$ cat src/rtl/bcd_conv_ctrl_pkg.sv
`default_nettype none
// ============================================================================
//  Module      : bcd_pkg
//  Description : Shared types and constants for the sequential binary-to-BCD
//                conversion controller (digit type, FSM state encoding,
//                double-dabble adjust constants).
//  Ports       : none (package)
//  Revision    : 1.0  initial release
// ============================================================================
package bcd_pkg;

   localparam int NUM_DIGITS = 5;
   localparam int MAX_BIN_W  = 16;
   localparam int ADJ_THRESH = 5;
   localparam int ADJ_ADD    = 3;

   // Scratch register holds all BCD digits side by side.
   localparam int SCR_W = 4 * NUM_DIGITS;
   // Bit counter must be able to hold the largest legal BIN_W.
   localparam int CNT_W = $clog2(MAX_BIN_W + 1);

   typedef logic [3:0] bcd_digit_t;

   typedef enum logic [1:0] {
      ST_IDLE = 2'd0,
      ST_CONV = 2'd1,
      ST_DONE = 2'd2
   } state_t;

endpackage : bcd_pkg
`default_nettype wire

$ cat src/rtl/bcd_conv_ctrl_if.sv
`default_nettype none
// ============================================================================
//  Module      : bcd_conv_ctrl_if
//  Description : Request/result bundle between the measurement logic
//                (master) and the BCD conversion controller (slave).
//  Signals     : start    - conversion request (master -> slave)
//                bin      - unsigned value to convert (master -> slave)
//                busy     - conversion in flight incl. done cycle
//                done     - one-cycle result-valid pulse
//                ONES/TENS/HUNDREDS/TH - latched BCD digits
//                ovf      - latched, value >= 10000
//  Revision    : 1.0  initial release
// ============================================================================
interface bcd_conv_ctrl_if
   import bcd_pkg::*;
#(
   parameter int BIN_W = 14
);
   logic             start;
   logic [BIN_W-1:0] bin;
   logic             busy;
   logic             done;
   bcd_digit_t       ONES;
   bcd_digit_t       TENS;
   bcd_digit_t       HUNDREDS;
   bcd_digit_t       TH;
   logic             ovf;

   modport master (
      output start, bin,
      input  busy, done, ONES, TENS, HUNDREDS, TH, ovf
   );

   modport slave (
      input  start, bin,
      output busy, done, ONES, TENS, HUNDREDS, TH, ovf
   );

endinterface : bcd_conv_ctrl_if
`default_nettype wire

$ cat src/rtl/bcd_conv_ctrl_digit_adj.sv
`default_nettype none
// ============================================================================
//  Module      : bcd_digit_adj
//  Description : Combinational double-dabble adjust cell for one BCD digit:
//                digit_o = (digit_i >= 5) ? digit_i + 3 : digit_i.
//                No carry out; digits never interact.
//  Ports       : digit_i - current 4-bit digit
//                digit_o - adjusted 4-bit digit
//  Revision    : 1.0  initial release
// ============================================================================
module bcd_digit_adj
   import bcd_pkg::*;
(
   input  bcd_digit_t digit_i,
   output bcd_digit_t digit_o
);

   always_comb begin
      if (digit_i >= bcd_digit_t'(ADJ_THRESH))
         digit_o = digit_i + bcd_digit_t'(ADJ_ADD);
      else
         digit_o = digit_i;
   end

endmodule : bcd_digit_adj
`default_nettype wire

$ cat src/rtl/bcd_conv_ctrl.sv
`default_nettype none
// ============================================================================
//  Module      : bcd_conv_ctrl
//  Description : Iterative binary-to-BCD converter (shift-and-add-3), one
//                input bit per clock. Accepts a value on start while idle,
//                converts in BIN_W cycles and presents four latched BCD
//                digits plus an overflow flag with a one-cycle done pulse.
//  Ports       : clk   - system clock, rising edge
//                rst_n - synchronous active-low reset
//                bus   - bcd_conv_ctrl_if.slave (start, bin, busy, done,
//                        ONES, TENS, HUNDREDS, TH, ovf)
//  Build macro : BCD_SATURATE_EN - when defined, overflowing results show
//                9999 instead of the value modulo 10000.
//  Revision    : 1.0  initial release
// ============================================================================
module bcd_conv_ctrl
   import bcd_pkg::*;
#(
   parameter int BIN_W = 14
)(
   input  logic            clk,
   input  logic            rst_n,
   bcd_conv_ctrl_if.slave  bus
);

   state_t              state_q;
   logic [BIN_W-1:0]    shf_q;
   logic [SCR_W-1:0]    scr_q;
   logic [CNT_W-1:0]    cnt_q;

   logic                busy_q;
   logic                done_q;
   logic                ovf_q;
   bcd_digit_t          ones_q;
   bcd_digit_t          tens_q;
   bcd_digit_t          hund_q;
   bcd_digit_t          th_q;

   logic [SCR_W-1:0]       w_adj;
   logic [SCR_W+BIN_W-1:0] w_cat;
   logic [SCR_W-1:0]       w_scr_nxt;
   logic [BIN_W-1:0]       w_shf_nxt;
   logic                   w_ovf;
   bcd_digit_t             w_ones;
   bcd_digit_t             w_tens;
   bcd_digit_t             w_hund;
   bcd_digit_t             w_th;

   // ---------------------------------------------------------------------
   // Per-digit adjust, then the combined {scratch, shift} moves left by one.
   // ---------------------------------------------------------------------
   for (genvar gi = 0; gi < NUM_DIGITS; gi++) begin : g_adj
      bcd_digit_adj u_adj (
         .digit_i (scr_q[4*gi +: 4]),
         .digit_o (w_adj[4*gi +: 4])
      );
   end

   assign w_cat     = {w_adj, shf_q} << 1;
   assign w_scr_nxt = w_cat[BIN_W +: SCR_W];
   assign w_shf_nxt = w_cat[BIN_W-1:0];

   // Result as it will look after the final shift; latched on CONV -> DONE
   // so the digits become visible in the same cycle as the done pulse.
   assign w_ovf = (w_scr_nxt[19:16] != 4'd0);

   always_comb begin
      w_ones = w_scr_nxt[3:0];
      w_tens = w_scr_nxt[7:4];
      w_hund = w_scr_nxt[11:8];
      w_th   = w_scr_nxt[15:12];
`ifdef BCD_SATURATE_EN
      if (w_ovf) begin
         w_ones = 4'd9;
         w_tens = 4'd9;
         w_hund = 4'd9;
         w_th   = 4'd9;
      end
`endif
   end

   // ---------------------------------------------------------------------
   // FSM with registered outputs.
   // ---------------------------------------------------------------------
   always_ff @(posedge clk) begin
      if (!rst_n) begin
         state_q <= ST_IDLE;
         shf_q   <= '0;
         scr_q   <= '0;
         cnt_q   <= '0;
         busy_q  <= 1'b0;
         done_q  <= 1'b0;
         ovf_q   <= 1'b0;
         ones_q  <= '0;
         tens_q  <= '0;
         hund_q  <= '0;
         th_q    <= '0;
      end else begin
         case (state_q)
            ST_IDLE: begin
               done_q <= 1'b0;
               if (bus.start) begin
                  shf_q   <= bus.bin;
                  scr_q   <= '0;
                  cnt_q   <= CNT_W'(BIN_W);
                  busy_q  <= 1'b1;
                  state_q <= ST_CONV;
               end
            end

            ST_CONV: begin
               scr_q <= w_scr_nxt;
               shf_q <= w_shf_nxt;
               cnt_q <= cnt_q - CNT_W'(1);
               // Counter hits zero with this shift: last bit consumed.
               if (cnt_q == CNT_W'(1)) begin
                  ones_q  <= w_ones;
                  tens_q  <= w_tens;
                  hund_q  <= w_hund;
                  th_q    <= w_th;
                  ovf_q   <= w_ovf;
                  done_q  <= 1'b1;
                  state_q <= ST_DONE;
               end
            end

            ST_DONE: begin
               // start here is deliberately not looked at: ignored, not queued.
               done_q  <= 1'b0;
               busy_q  <= 1'b0;
               state_q <= ST_IDLE;
            end

            default: begin
               done_q  <= 1'b0;
               busy_q  <= 1'b0;
               state_q <= ST_IDLE;
            end
         endcase
      end
   end

   assign bus.busy     = busy_q;
   assign bus.done     = done_q;
   assign bus.ovf      = ovf_q;
   assign bus.ONES     = ones_q;
   assign bus.TENS     = tens_q;
   assign bus.HUNDREDS = hund_q;
   assign bus.TH       = th_q;

endmodule : bcd_conv_ctrl
`default_nettype wire

$ cat src/flat_wrapper.sv
// flat-port wrapper written by rule: the top's interface ports become plain ports
module bcd_conv_ctrl_flat import bcd_pkg::*;
#(
   parameter int BIN_W = 14
)
  (clk, rst_n, bus_start, bus_bin, bus_busy, bus_done, bus_ONES, bus_TENS, bus_HUNDREDS, bus_TH, bus_ovf);
  bcd_conv_ctrl_if #(.BIN_W(BIN_W)) bus_i ();
  input  logic clk;
  input  logic rst_n;
  input wire logic [$bits(bus_i.start)-1:0] bus_start;
  input wire logic [$bits(bus_i.bin)-1:0] bus_bin;
  output wire logic [$bits(bus_i.busy)-1:0] bus_busy;
  output wire logic [$bits(bus_i.done)-1:0] bus_done;
  output wire logic [$bits(bus_i.ONES)-1:0] bus_ONES;
  output wire logic [$bits(bus_i.TENS)-1:0] bus_TENS;
  output wire logic [$bits(bus_i.HUNDREDS)-1:0] bus_HUNDREDS;
  output wire logic [$bits(bus_i.TH)-1:0] bus_TH;
  output wire logic [$bits(bus_i.ovf)-1:0] bus_ovf;
  assign bus_i.start = bus_start;
  assign bus_i.bin = bus_bin;
  assign bus_busy = bus_i.busy;
  assign bus_done = bus_i.done;
  assign bus_ONES = bus_i.ONES;
  assign bus_TENS = bus_i.TENS;
  assign bus_HUNDREDS = bus_i.HUNDREDS;
  assign bus_TH = bus_i.TH;
  assign bus_ovf = bus_i.ovf;
  bcd_conv_ctrl #(.BIN_W(BIN_W)) u_core (.clk(clk), .rst_n(rst_n), .bus(bus_i));
endmodule
$ cat config.mk
export PLATFORM = ihp-sg13g2
export DESIGN_NAME = bcd_conv_ctrl_flat
export DESIGN_NICKNAME = d
export VERILOG_FILES = /design/src/rtl/bcd_conv_ctrl_pkg.sv /design/src/rtl/bcd_conv_ctrl_if.sv /design/src/rtl/bcd_conv_ctrl_digit_adj.sv /design/src/rtl/bcd_conv_ctrl.sv /design/src/flat_wrapper.sv
export SDC_FILE = /design/constraint.sdc
export NUM_CORES = 1
export LEC_CHECK = 0
export ABC_AREA = 1
export BUFFER_PORTS_ARGS = -buffer_cell sg13g2_buf_4
export CAP_MARGIN = 20
export CORE_AREA = 25 25 137 140
export DETAILED_ROUTE_END_ITERATION = 12
export DIE_AREA = 0 0 162 165
export GPL_ROUTABILITY_DRIVEN = 0
export SYNTH_ARGS = -nofsm -noshare
export SYNTH_HDL_FRONTEND = slang
export SYNTH_SLANG_ARGS = --single-unit
$ cat constraint.sdc
create_clock -name clk -period 1.1 [get_ports clk]
set_input_delay 0.22 -clock clk [delete_from_list [all_inputs] [get_ports clk]]
set_output_delay 0.22 -clock clk [all_outputs]
set_load 0.03 [all_outputs]
$ cat ihp-sg13g2_excerpts/config.mk
# Excerpt of ihp-sg13g2/config.mk
# The design's config.mk overrides what is set with ?=.
export DONT_USE_CELLS += \
sg13g2_lgcp_1 \
sg13g2_sighold \
sg13g2_slgcp_1 \
sg13g2_dfrbp_2
export IO_PLACER_V ?= Metal2
export IO_PLACER_H ?= Metal3
export MIN_ROUTING_LAYER    ?= Metal2
export MAX_ROUTING_LAYER    ?= Metal5
$ cat ihp-sg13g2_excerpts/tech.lef
# Excerpt of ihp-sg13g2/lef/sg13g2_tech.lef
LAYER Metal1
  TYPE ROUTING ;
  DIRECTION HORIZONTAL ;
  PITCH 0.42 ;
  WIDTH 0.16 ;
END Metal1
LAYER Metal2
  TYPE ROUTING ;
  DIRECTION VERTICAL ;
  PITCH 0.48 ;
  WIDTH 0.20 ;
END Metal2
LAYER Metal3
  TYPE ROUTING ;
  DIRECTION HORIZONTAL ;
  PITCH 0.42 ;
  WIDTH 0.20 ;
END Metal3
LAYER Metal4
  TYPE ROUTING ;
  DIRECTION VERTICAL ;
  PITCH 0.48 ;
  WIDTH 0.20 ;
END Metal4
LAYER Metal5
  TYPE ROUTING ;
  DIRECTION HORIZONTAL ;
  PITCH 0.42 ;
  WIDTH 0.20 ;
END Metal5
# Excerpt of ihp-sg13g2/lef/sg13g2_stdcell.lef
SITE CoreSite
  CLASS CORE ;
  SIZE 0.48 BY 3.78 ;
END CoreSite
$ cat ihp-sg13g2_excerpts/setRC.tcl
# Excerpt of ihp-sg13g2/setRC.tcl
# Resistance in kohm and capacitance in pF, per um of wire. Final timing uses extracted values instead.
set_layer_rc -layer Metal2 -resistance 2.53519E-03 -capacitance 1.69121E-04
set_layer_rc -layer Metal3 -resistance 1.54329E-03 -capacitance 1.82832E-04
set_layer_rc -layer Metal4 -resistance 6.31424E-04 -capacitance 1.66454E-04
set_layer_rc -layer Metal5 -resistance 6.84051E-04 -capacitance 8.57431E-05
set_wire_rc -signal -resistance 2.07259E-03 -capacitance 1.73072E-04
set_wire_rc -clock -resistance 2.48603E-03 -capacitance 1.44812E-04
$ cat ihp-sg13g2_excerpts/cells.lib
/* Excerpt of the cell library that the flow read, with its values unchanged. Cells: for some kinds
   of gate, the type with the most total area after synthesis. Some cells of the worst setup path
   after synthesis are included. Some of that path's arcs have their delay table, in full. Further
   tables are examples, with their first few index points only. Other cells, attributes and tables
   are omitted. */
/* ihp-sg13g2/lib/sg13g2_stdcell_typ_1p20V_25C.lib */
library (sg13g2_stdcell_typ_1p20V_25C) {
  delay_model : table_lookup;
  capacitive_load_unit (1,pf);
  leakage_power_unit : "1pW";
  time_unit : "1ns";
  voltage_unit : "1V";
  input_threshold_pct_fall : 50;
  input_threshold_pct_rise : 50;
  nom_temperature : 25;
  nom_voltage : 1.2;
  output_threshold_pct_fall : 50;
  output_threshold_pct_rise : 50;
  slew_lower_threshold_pct_fall : 20;
  slew_lower_threshold_pct_rise : 20;
  slew_upper_threshold_pct_fall : 80;
  slew_upper_threshold_pct_rise : 80;
  operating_conditions (sg13g2_stdcell_typ_1p20V_25C) {
    process : 1;
    temperature : 25;
    voltage : 1.2;
  }
  power_lut_template (POWER_7x7ds1) {
    variable_1 : input_transition_time;
    variable_2 : total_output_net_capacitance;
  }
  lu_table_template (TIMING_DELAY_7x7ds1) {
    variable_1 : input_net_transition;
    variable_2 : total_output_net_capacitance;
  }
  power_lut_template (passive_POWER_7x1ds1) {
    variable_1 : input_transition_time;
  }
  cell (sg13g2_a21oi_1) {
    area : 9.072;
    cell_leakage_power : 114.477;
    pin (Y) {
      direction : "output";
      function : "!((A1*A2)+B1)";
      max_capacitance : 0.3;
      internal_power () {
        related_pin : "B1";
        rise_power (POWER_7x7ds1) {
          index_1 ("0.0186, 0.0966, 0.174");
          index_2 ("0.001, 0.0234");
          values ( \
            "0.00220478, 0.00264468", \
            "0.00214634, 0.00240001", \
            "0.00229774, 0.00232475" \
          );
        }
      }
    }
    pin (A1) {
      direction : "input";
      capacitance : 0.00301392;
    }
    pin (A2) {
      direction : "input";
      capacitance : 0.00304949;
    }
    pin (B1) {
      direction : "input";
      capacitance : 0.00287829;
    }
  }
  cell (sg13g2_buf_4) {
    area : 14.5152;
    pin (X) {
      direction : "output";
      function : "A";
      max_capacitance : 1.2;
      timing () {
        related_pin : "A";
        timing_sense : positive_unate;
        timing_type : combinational;
        cell_fall (TIMING_DELAY_7x7ds1) {
          index_1 ("0.0186, 0.0966, 0.174, 0.3294, 0.6408, 1.263, 2.5074");
          index_2 ("0.001, 0.0936, 0.156, 0.2592, 0.432, 0.72, 1.2");
          values ( \
            "0.0624446, 0.126646, 0.162059, 0.219971, 0.3164, 0.47678, 0.744084", \
            "0.0998451, 0.165055, 0.200625, 0.258456, 0.354944, 0.515315, 0.782426", \
            "0.124525, 0.191821, 0.227359, 0.285247, 0.381483, 0.541902, 0.809068", \
            "0.159644, 0.231784, 0.267445, 0.325087, 0.421314, 0.581694, 0.848629", \
            "0.206049, 0.287523, 0.324136, 0.381138, 0.476863, 0.636349, 0.903047", \
            "0.260422, 0.356317, 0.393672, 0.451581, 0.546171, 0.704788, 0.970741", \
            "0.316414, 0.433542, 0.476436, 0.536923, 0.632485, 0.792146, 1.05667" \
          );
        }
      }
    }
    pin (A) {
      direction : "input";
      capacitance : 0.00370215;
    }
  }
  cell (sg13g2_dfrbpq_1) {
    area : 48.9888;
    cell_leakage_power : 510.516;
    pin (Q) {
      direction : "output";
      function : "IQ";
      max_capacitance : 0.3;
    }
    pin (CLK) {
      direction : "input";
      capacitance : 0.00276968;
      internal_power () {
        rise_power (passive_POWER_7x1ds1) {
          index_1 ("0.0186, 0.0966");
          values ( \
            "0.0110468, 0.0106605" \
          );
        }
      }
    }
    pin (D) {
      direction : "input";
      capacitance : 0.00141962;
    }
    pin (RESET_B) {
      direction : "input";
      capacitance : 0.00508666;
    }
    ff (IQ,IQN) {
      clear : "RESET_B'";
      clocked_on : "CLK";
      next_state : "D";
    }
  }
  cell (sg13g2_nand2_1) {
    area : 7.2576;
    cell_leakage_power : 81.2456;
    pin (Y) {
      direction : "output";
      function : "!(A*B)";
      max_capacitance : 0.3;
    }
    pin (A) {
      direction : "input";
      capacitance : 0.00288593;
    }
    pin (B) {
      direction : "input";
      capacitance : 0.00297812;
    }
  }
  cell (sg13g2_nand3_1) {
    area : 9.072;
    pin (Y) {
      direction : "output";
      function : "!(A*B*C)";
      max_capacitance : 0.3;
      timing () {
        related_pin : "B";
        timing_sense : negative_unate;
        timing_type : combinational;
        cell_fall (TIMING_DELAY_7x7ds1) {
          index_1 ("0.0186, 0.0966, 0.174, 0.3294, 0.6408, 1.263, 2.5074");
          index_2 ("0.001, 0.0234, 0.039, 0.0648, 0.108, 0.18, 0.3");
          values ( \
            "0.0533148, 0.188643, 0.281644, 0.435409, 0.692412, 1.12095, 1.83511", \
            "0.0793009, 0.223065, 0.316535, 0.470481, 0.727995, 1.15692, 1.87092", \
            "0.0964369, 0.254611, 0.349713, 0.504202, 0.761771, 1.19054, 1.9057", \
            "0.119542, 0.308527, 0.411013, 0.569884, 0.82877, 1.25777, 1.97299", \
            "0.151558, 0.395689, 0.514605, 0.689952, 0.960926, 1.39386, 2.10871", \
            "0.19783, 0.52577, 0.675432, 0.886294, 1.19177, 1.65365, 2.38264", \
            "0.268195, 0.709684, 0.911292, 1.18024, 1.55747, 2.09096, 2.88425" \
          );
        }
      }
    }
    pin (A) {
      direction : "input";
      capacitance : 0.00287977;
    }
    pin (B) {
      direction : "input";
      capacitance : 0.00300949;
    }
    pin (C) {
      direction : "input";
      capacitance : 0.00297917;
    }
  }
  cell (sg13g2_nor2_1) {
    area : 7.2576;
    cell_leakage_power : 82.9235;
    pin (Y) {
      direction : "output";
      function : "!(A+B)";
      max_capacitance : 0.3;
    }
    pin (A) {
      direction : "input";
      capacitance : 0.00304068;
    }
    pin (B) {
      direction : "input";
      capacitance : 0.00291906;
    }
  }
  cell (sg13g2_o21ai_1) {
    area : 9.072;
    cell_leakage_power : 126.64;
    pin (Y) {
      direction : "output";
      function : "!((A1+A2)*B1)";
      max_capacitance : 0.3;
    }
    pin (A1) {
      direction : "input";
      capacitance : 0.00337155;
    }
    pin (A2) {
      direction : "input";
      capacitance : 0.0033406;
    }
    pin (B1) {
      direction : "input";
      capacitance : 0.00320963;
    }
  }
}
* Word-level counts from Yosys, hierarchy flattened
Index checks and enable logic that the tools add are counted.
** Storage, ports and cells
- Input bits :: 17
- Register bits after elaboration :: 60
- Word-level logic and storage cells :: 51
- Output and inout bits :: 19
** Operators by class
- Reduce and logical (&&, ||, !) cells :: 8
- Muxes and demuxes :: 16
- $lt $le $gt $ge :: 5
- Add/subtract/negate cells :: 6
- Equality and inequality tests :: 4
- Bitwise gates (word level) :: 1
** Operators with widths (number)
- case mux 20 bit (2 select lines) :: 1
- case mux 14 bit (2 select lines) :: 1
- >= comparator 4 x 3 -> 1 bit, second input constant :: 5
- two-way mux 20 bit :: 1
- adder 4 x 2 -> 4 bit, second input constant :: 4
- two-way mux 4 bit :: 4
- two-way mux 14 bit :: 1
- case mux 5 bit (2 select lines) :: 1
- AND reduction 2 bit :: 5
- == test 5 x 1 -> 1 bit, second input constant :: 1
- two-way mux 5 bit :: 1
- subtractor 5 x 1 -> 5 bit, second input constant :: 1
- two-way mux 2 bit :: 2
- case mux 2 bit (2 select lines) :: 1
- nonzero test 4 bit :: 1
- adder 3 x 2 -> 3 bit, second input constant :: 1
- two-way mux 3 bit :: 1
- == test 2 x 1 -> 1 bit, second input constant :: 1
- zero test 2 bit :: 1
- inequality test 2 x 1 -> 1 bit, second input constant :: 1
- inequality test 2 bit, second input constant :: 1
- case mux 1 bit (2 select lines) :: 1
- nonzero test 2 bit :: 1
- two-way mux 1 bit :: 1
- inverter 1 bit :: 1

* Depth between registers and ports, before layout
- Depth after elaboration :: 3
- Depth in mapped cells :: 8
- Gate-level depth less buffers :: 8

* Cells and area by module
A second synthesis with hierarchy kept.
** Second synthesis, totals
- Cells, all modules :: 341
- Area, all modules :: 5422.5 µm²
** Modules (own cells, without submodules)
- bcd_conv_ctrl :: instances 1, cells each 271, area each 4751.2 µm², sequential area each 2939.3 µm²
- bcd_digit_adj :: instances 5, cells each 14, area each 134.3 µm², sequential area each 0.0 µm²

* Worst setup path before layout
Ideal clock, no wire load.
- Path kind :: reg2reg
- Start :: register u_core.state_q[0]
- End :: register u_core.tens_q[2], in the netlist u_core.bus.TENS[2]
- Period minus slack after synthesis :: 0.920 ns
- Data required time :: 0.980 ns
- Arrival time :: 0.800 ns
- Setup time :: 0.120 ns
- Buffers on the path :: 3
- Slack :: 0.180 ns
- Stages on the path, launching flop included :: 9
- Cell sequence :: dfrbpq_1 > inv_4 > nor2_1 > buf_2 > nand3_1 > buf_4 > buf_4 > nor2_1 > nor2_1
** On the way
- Word-level cells in the longest chain between the ends :: 2
** Ends and longest elaborated chain
- start, declared :: RTL line bcd_conv_ctrl.sv:26 : state_t state_q;
- start signal, assigned :: RTL line bcd_conv_ctrl.sv:87 : state_q <= ST_IDLE;
- start signal, assigned :: RTL line bcd_conv_ctrl.sv:107 : state_q <= ST_CONV;
- start signal, assigned :: RTL line bcd_conv_ctrl.sv:123 : state_q <= ST_DONE;
- == test 2 x 1 -> 1 bit :: RTL line bcd_conv_ctrl.sv:99 : case (state_q)
- AND reduction 2 bit (no source line)
- end signal, assigned :: RTL line bcd_conv_ctrl.sv:118 : tens_q <= w_tens;
- end, declared :: RTL line bcd_conv_ctrl.sv:35 : bcd_digit_t tens_q;
No other way between the ends.
A chain may end at the register's enable or synchronous reset.

* Worst setup path in the final report
- Start :: register u_core.cnt_q[0]
- End :: register u_core.tens_q[2], in the netlist u_core.bus.TENS[2]
** On the way
- Word-level cells in the longest chain between the ends :: 2
** Ends and longest elaborated chain
- start, declared :: RTL line bcd_conv_ctrl.sv:29 : logic [CNT_W-1:0] cnt_q;
- start signal, assigned :: RTL line bcd_conv_ctrl.sv:105 : cnt_q <= CNT_W'(BIN_W);
- start signal, assigned :: RTL line bcd_conv_ctrl.sv:114 : cnt_q <= cnt_q - CNT_W'(1);
- == test 5 x 1 -> 1 bit :: RTL line bcd_conv_ctrl.sv:116 : if (cnt_q == CNT_W'(1)) begin
- AND reduction 2 bit (no source line)
No other way between the ends.

* Use of the excerpt's cells after synthesis
** Cells by type
- dfrbpq_1 :: number 60, area 2939.3 µm²
- a21oi_1 :: number 51, area 462.7 µm²
- nand2_1 :: number 56, area 406.4 µm²
- o21ai_1 :: number 42, area 381.0 µm²
- nor2_1 :: number 29, area 210.5 µm²
- nand3_1 :: number 17, area 154.2 µm²
- buf_4 :: number 2, area 29.0 µm²
- types not in the excerpt (18) :: number 95, area 816.2 µm²
- total :: number 352, area 5399.4 µm²

* Slew, load and delay along the worst setup path after synthesis
Ideal clock, no wire load.
** Start of the path
- Path kind :: reg2reg
- Clock arrival at the launching flip-flop :: 0.0000 ns
** Arc by arc
- dfrbpq_1 :: timing arc CLK->Q, edges rise->rise, slew at the input 0.0000 ns, load capacitance 0.0180 pF, cell delay 0.1967 ns
- inv_4 :: timing arc A->Y, edges rise->fall, slew at the input 0.0823 ns, load capacitance 0.0148 pF, cell delay 0.0411 ns
- nor2_1 :: timing arc B->Y, edges fall->rise, slew at the input 0.0281 ns, load capacitance 0.0027 pF, cell delay 0.0482 ns
- buf_2 :: timing arc A->X, edges rise->rise, slew at the input 0.0435 ns, load capacitance 0.0273 pF, cell delay 0.1084 ns
- nand3_1 :: timing arc B->Y, edges rise->fall, slew at the input 0.0666 ns, load capacitance 0.0066 pF, cell delay 0.1045 ns
- buf_4 :: timing arc A->X, edges fall->fall, slew at the input 0.0925 ns, load capacitance 0.0297 pF, cell delay 0.1181 ns
- buf_4 :: timing arc A->X, edges fall->fall, slew at the input 0.0394 ns, load capacitance 0.0295 pF, cell delay 0.0922 ns
- nor2_1 :: timing arc A->Y, edges fall->rise, slew at the input 0.0377 ns, load capacitance 0.0030 pF, cell delay 0.0596 ns
- nor2_1 :: timing arc B->Y, edges rise->fall, slew at the input 0.0489 ns, load capacitance 0.0014 pF, cell delay 0.0314 ns
** At the end point
- Arrival time :: 0.8003 ns
- Data required time :: 0.9798 ns
- Slack :: 0.1796 ns

==> summary.md <==
| Metric | Value |
|---|---|
| Core Util, Final | `0.547` |
| Worst IR drop on VDD | `between 7 and 8 mV` |
| Post-Syn Instances | `about 350` |
| Die area | `approximately 27,000 um2` |
| Port Buffers | `35` |
| Critical path capture point type | `flip-flop` |
| Pwr Density | `roughly 760 nW/um2` |
| Final cycle utilization of the critical path | `0.880` |
| Hold wc startpoint | `rst_n` |
| Clk pwr share | `0.331` |
| Placed cell areas | `around 6500 um2` |
| H-tree depth | `4` |
| Largest net degree at the start of global routing | `17` |
| Sequential cell area | `2940 um2` |
| Post_cts resized | `0` |
| Sequential cell area fraction in the yosys report | `0.544` |
| Fin crit period | `approximately 970 ps` |
| Metal4 WL post-DR | `roughly 190 um` |
| Worst reg2reg path depth | `8` |
| Rel. slew slack | `0.923` |
| Area of the multi-input gates | `2090 um2` |
| Vias per inst | `5.24` |
| Switching Share | `0.173` |
| Max-Cap Viols | `0` |
| Pins Over Slew Limit | `0` |
| Internal | `around 4.3 mW` |
| TritonCTS buffer count | `17` |
| Non-Filler Instances | `around 480` |
| RR Endpoint | `u_core.bus.TENS[2]` |
| Worst hold path endpoint | `u_core.bus.busy` |
| YS warnings | `1` |
| Switching pwr | `approximately 910 uW` |
| Setup TNS | `0 ps` |
| RSZ-0062 raised after global routing | `false` |
| Share of layout cells above drive strength 1 | `0.155` |
| Failing checks | `max-fanout violations` |
| Worst hold path stage count | `3` |
| Worst skew pair latency | `330 ps` |
| Setup Skew | `3.94 ps` |
| CP required | `approximately 1300 ps` |
| DR WL Metal3 | `3980 um` |
| Dpl cells | `between 400 and 500` |
| Sequential share of power | `0.594` |
| TritonCTS clock tree | `built` |
| Sink Count | `60` |
| Vias in the first global route | `roughly 2,600` |
| Worst endpoint data arrival time | `1180 ps` |
| Total track usage | `0.0536` |
| Wire length on Metal2 | `about 5400 um` |
| Starting Density | `0.428` |
| First-pass GRT wire length | `around 16,000 um` |
| DP HPWL | `approximately 7500 um` |
| Max Buffers Root-to-Sink | `2` |
| Design area | `6900 um2` |
| Aggregate global routing overflow | `0` |
| FMAX | `about 1000 MHz` |
| Mapped Area | `5400 um2` |
| Crit Path Max Fanout | `6` |
| Critical path launch point type | `flip-flop` |
| Antenna fix cells | `0` |
| Hold Buf Count CTS | `0` |
| Die H | `~170 um` |
| Worst-Margin Slew | `192 ps` |
| Core Rows | `30` |
| Leak | `396 nW` |
| Area Growth Syn to Fin | `27.9%` |
| Clock Tree Root | `buf_4` |
| 1st-pass router iterations | `4` |
| Logic pwr share | `0.076` |
| Top Layer Used | `Metal4` |
| Avg Cell Area, Syn | `around 15 um2` |
| Setup CP Type | `flip-flop to flip-flop` |
| Hold Path Class | `input port to flip-flop` |
| Max-fanout violation count | `1` |
| Clk slew on worst S/H paths | `about 30 ps` |
| IO Pins | `36` |
| Tap cells | `0` |
| Flop-to-flop setup slack | `~130 ps` |
| Register bit total from synthesis | `60` |
| Setup-failing EPs final | `0` |
| DR iter-0 viols | `160` |
| Post-synth cell types | `25` |
| Die Wd | `about 160 um` |
| Nets@finish | `about 500` |
| Post-CTS setup buffer count | `0` |
| Fin. Hold Viols | `0` |
| Detailed-route via count | `about 2,500` |
| Outcome | `finished with violations` |
| Final WL | `9620 um` |
| WL per Instance | `approximately 20 um` |
| Number of routed nets with antenna violations | `0` |
| Worst R2R Start | `u_core.cnt_q[0]` |
| Antenna violations before repair | `0` |
| Core Box Area | `12,600 um2` |
| Fillers | `705` |
| DRC viols | `0` |
[cell usage after synthesis]
cell type,instances,area [um2]
xnor2_1,6,87.1
nand2_1,56,406
and2_1,2,18.1
o21ai_1,42,381
nand2_2,1,10.9
nand3b_1,2,25.4
xor2_1,1,14.5
tiehi,1,7.26
a22oi_1,7,75.9
nand2b_1,1,9.07
dfrbpq_1,60,2940
a21oi_1,51,463
buf_8,1,23.6
buf_2,3,27.2
nor2_2,2,21.8
nor2b_1,20,181
inv_2,2,14.5
buf_1,13,94.3
nor3_1,2,18.1
nor2_1,29,210
inv_1,28,152
nand3_1,17,154
inv_4,2,21.8
buf_4,2,29.0
a21o_1,1,12.7
[worst max-delay path, stage by stage, from the launching register on]
cell	delay [ps]
dfrbpq_1	180
inv_1	30
nor3_1	110
nand3_1	100
buf_4	120
buf_2	110
inv_1	60
o21ai_1	60
nor2_1	70
[sequential cells by signal, indices dropped and copies added, names as in the netlist]
signal / count
u_core.bus.HUNDREDS: 4
u_core.bus.ONES: 4
u_core.bus.TENS: 4
u_core.bus.TH: 4
u_core.bus.busy: 1
u_core.bus.done: 1
u_core.bus.ovf: 1
u_core.cnt_q: 5
u_core.scr_q: 20
u_core.shf_q: 14
u_core.state_q: 2
[metal layers]
layer	GRT usage	vias to the layer above
Metal1	-	1413
Metal2	0.143	1081
Metal3	0.0795	44
Metal4	0.000348	0
Metal5	0	-
[cell families after synthesis]
| logic type | synth area share |
|---|---|
| simple gates | 0.196 |
| compound gates | 0.173 |
| flops | 0.544 |
| buf+inv | 0.0672 |
| xor+xnor | 0.0188 |
| other cells | 0.00134 |
[power groups by stage]
stage | Sequential, mW | Combinational [mW] | Clock [mW]
5_1_grt | 3.12 | 0.449 | 1.88
4_1_cts | 3.12 | 0.389 | 1.78
2_1_floorplan | 3.15 | 0.237 | 0
3_5_place_dp | 3.14 | 0.386 | 0
3_3_place_gp | 3.14 | 0.382 | 0
6_report | 3.12 | 0.396 | 1.74
[cell usage in the layout, fill, tap and decap left out, drive strengths merged]
master	n
nand3b	2
nor2b	20
nor3	2
buf	88
a21oi	51
inv	36
dfrbpq	60
a21o	1
xnor2	6
o21ai	42
nand2b	1
nand3	17
tiehi	60
nand2	57
xor2	1
a22oi	7
and2	2
nor2	31
[worst max-delay path by stage]
stage                            startpoint                  to  slack, ps  depth (start not counted)
after floorplan           u_core.state_q[0]  u_core.bus.TENS[2]        180                          8
after global placement                rst_n    u_core.shf_q[12]         90                          6
after detailed placement              rst_n    u_core.shf_q[12]         80                          6
after CTS                 u_core.state_q[0]     u_core.shf_q[6]         80                          7
after global routing      u_core.state_q[1]     u_core.scr_q[6]         20                          6
final                       u_core.cnt_q[0]  u_core.bus.TENS[2]        130                          8
[metrics by stage]
stage / total power, mW / hold WS (ps) / setup slack [ps]
6_report: 5.25 / 89.8 / 131
5_1_grt: 5.45 / 76.1 / 19.5
4_1_cts: 5.28 / 79.0 / 84.0
3_5_place_dp: 3.53 / 284 / 78.2
3_3_place_gp: 3.52 / 286 / 92.7
2_1_floorplan: 3.38 / 266 / 180
[area by class of cell]
| cell class | instances | share of cell area |
|---|---|---|
| Clock buffer | 17 | 0.0568 |
| Clock inverter | 4 | 0.00315 |
| Inverter | 32 | 0.0273 |
| Sequential cell | 60 | 0.426 |
| Tie cell | 60 | 0.0631 |
| Multi-Input combinational cell | 240 | 0.303 |
| Timing Repair Buffer | 71 | 0.120 |
Power figures use the tool's default switching activity.
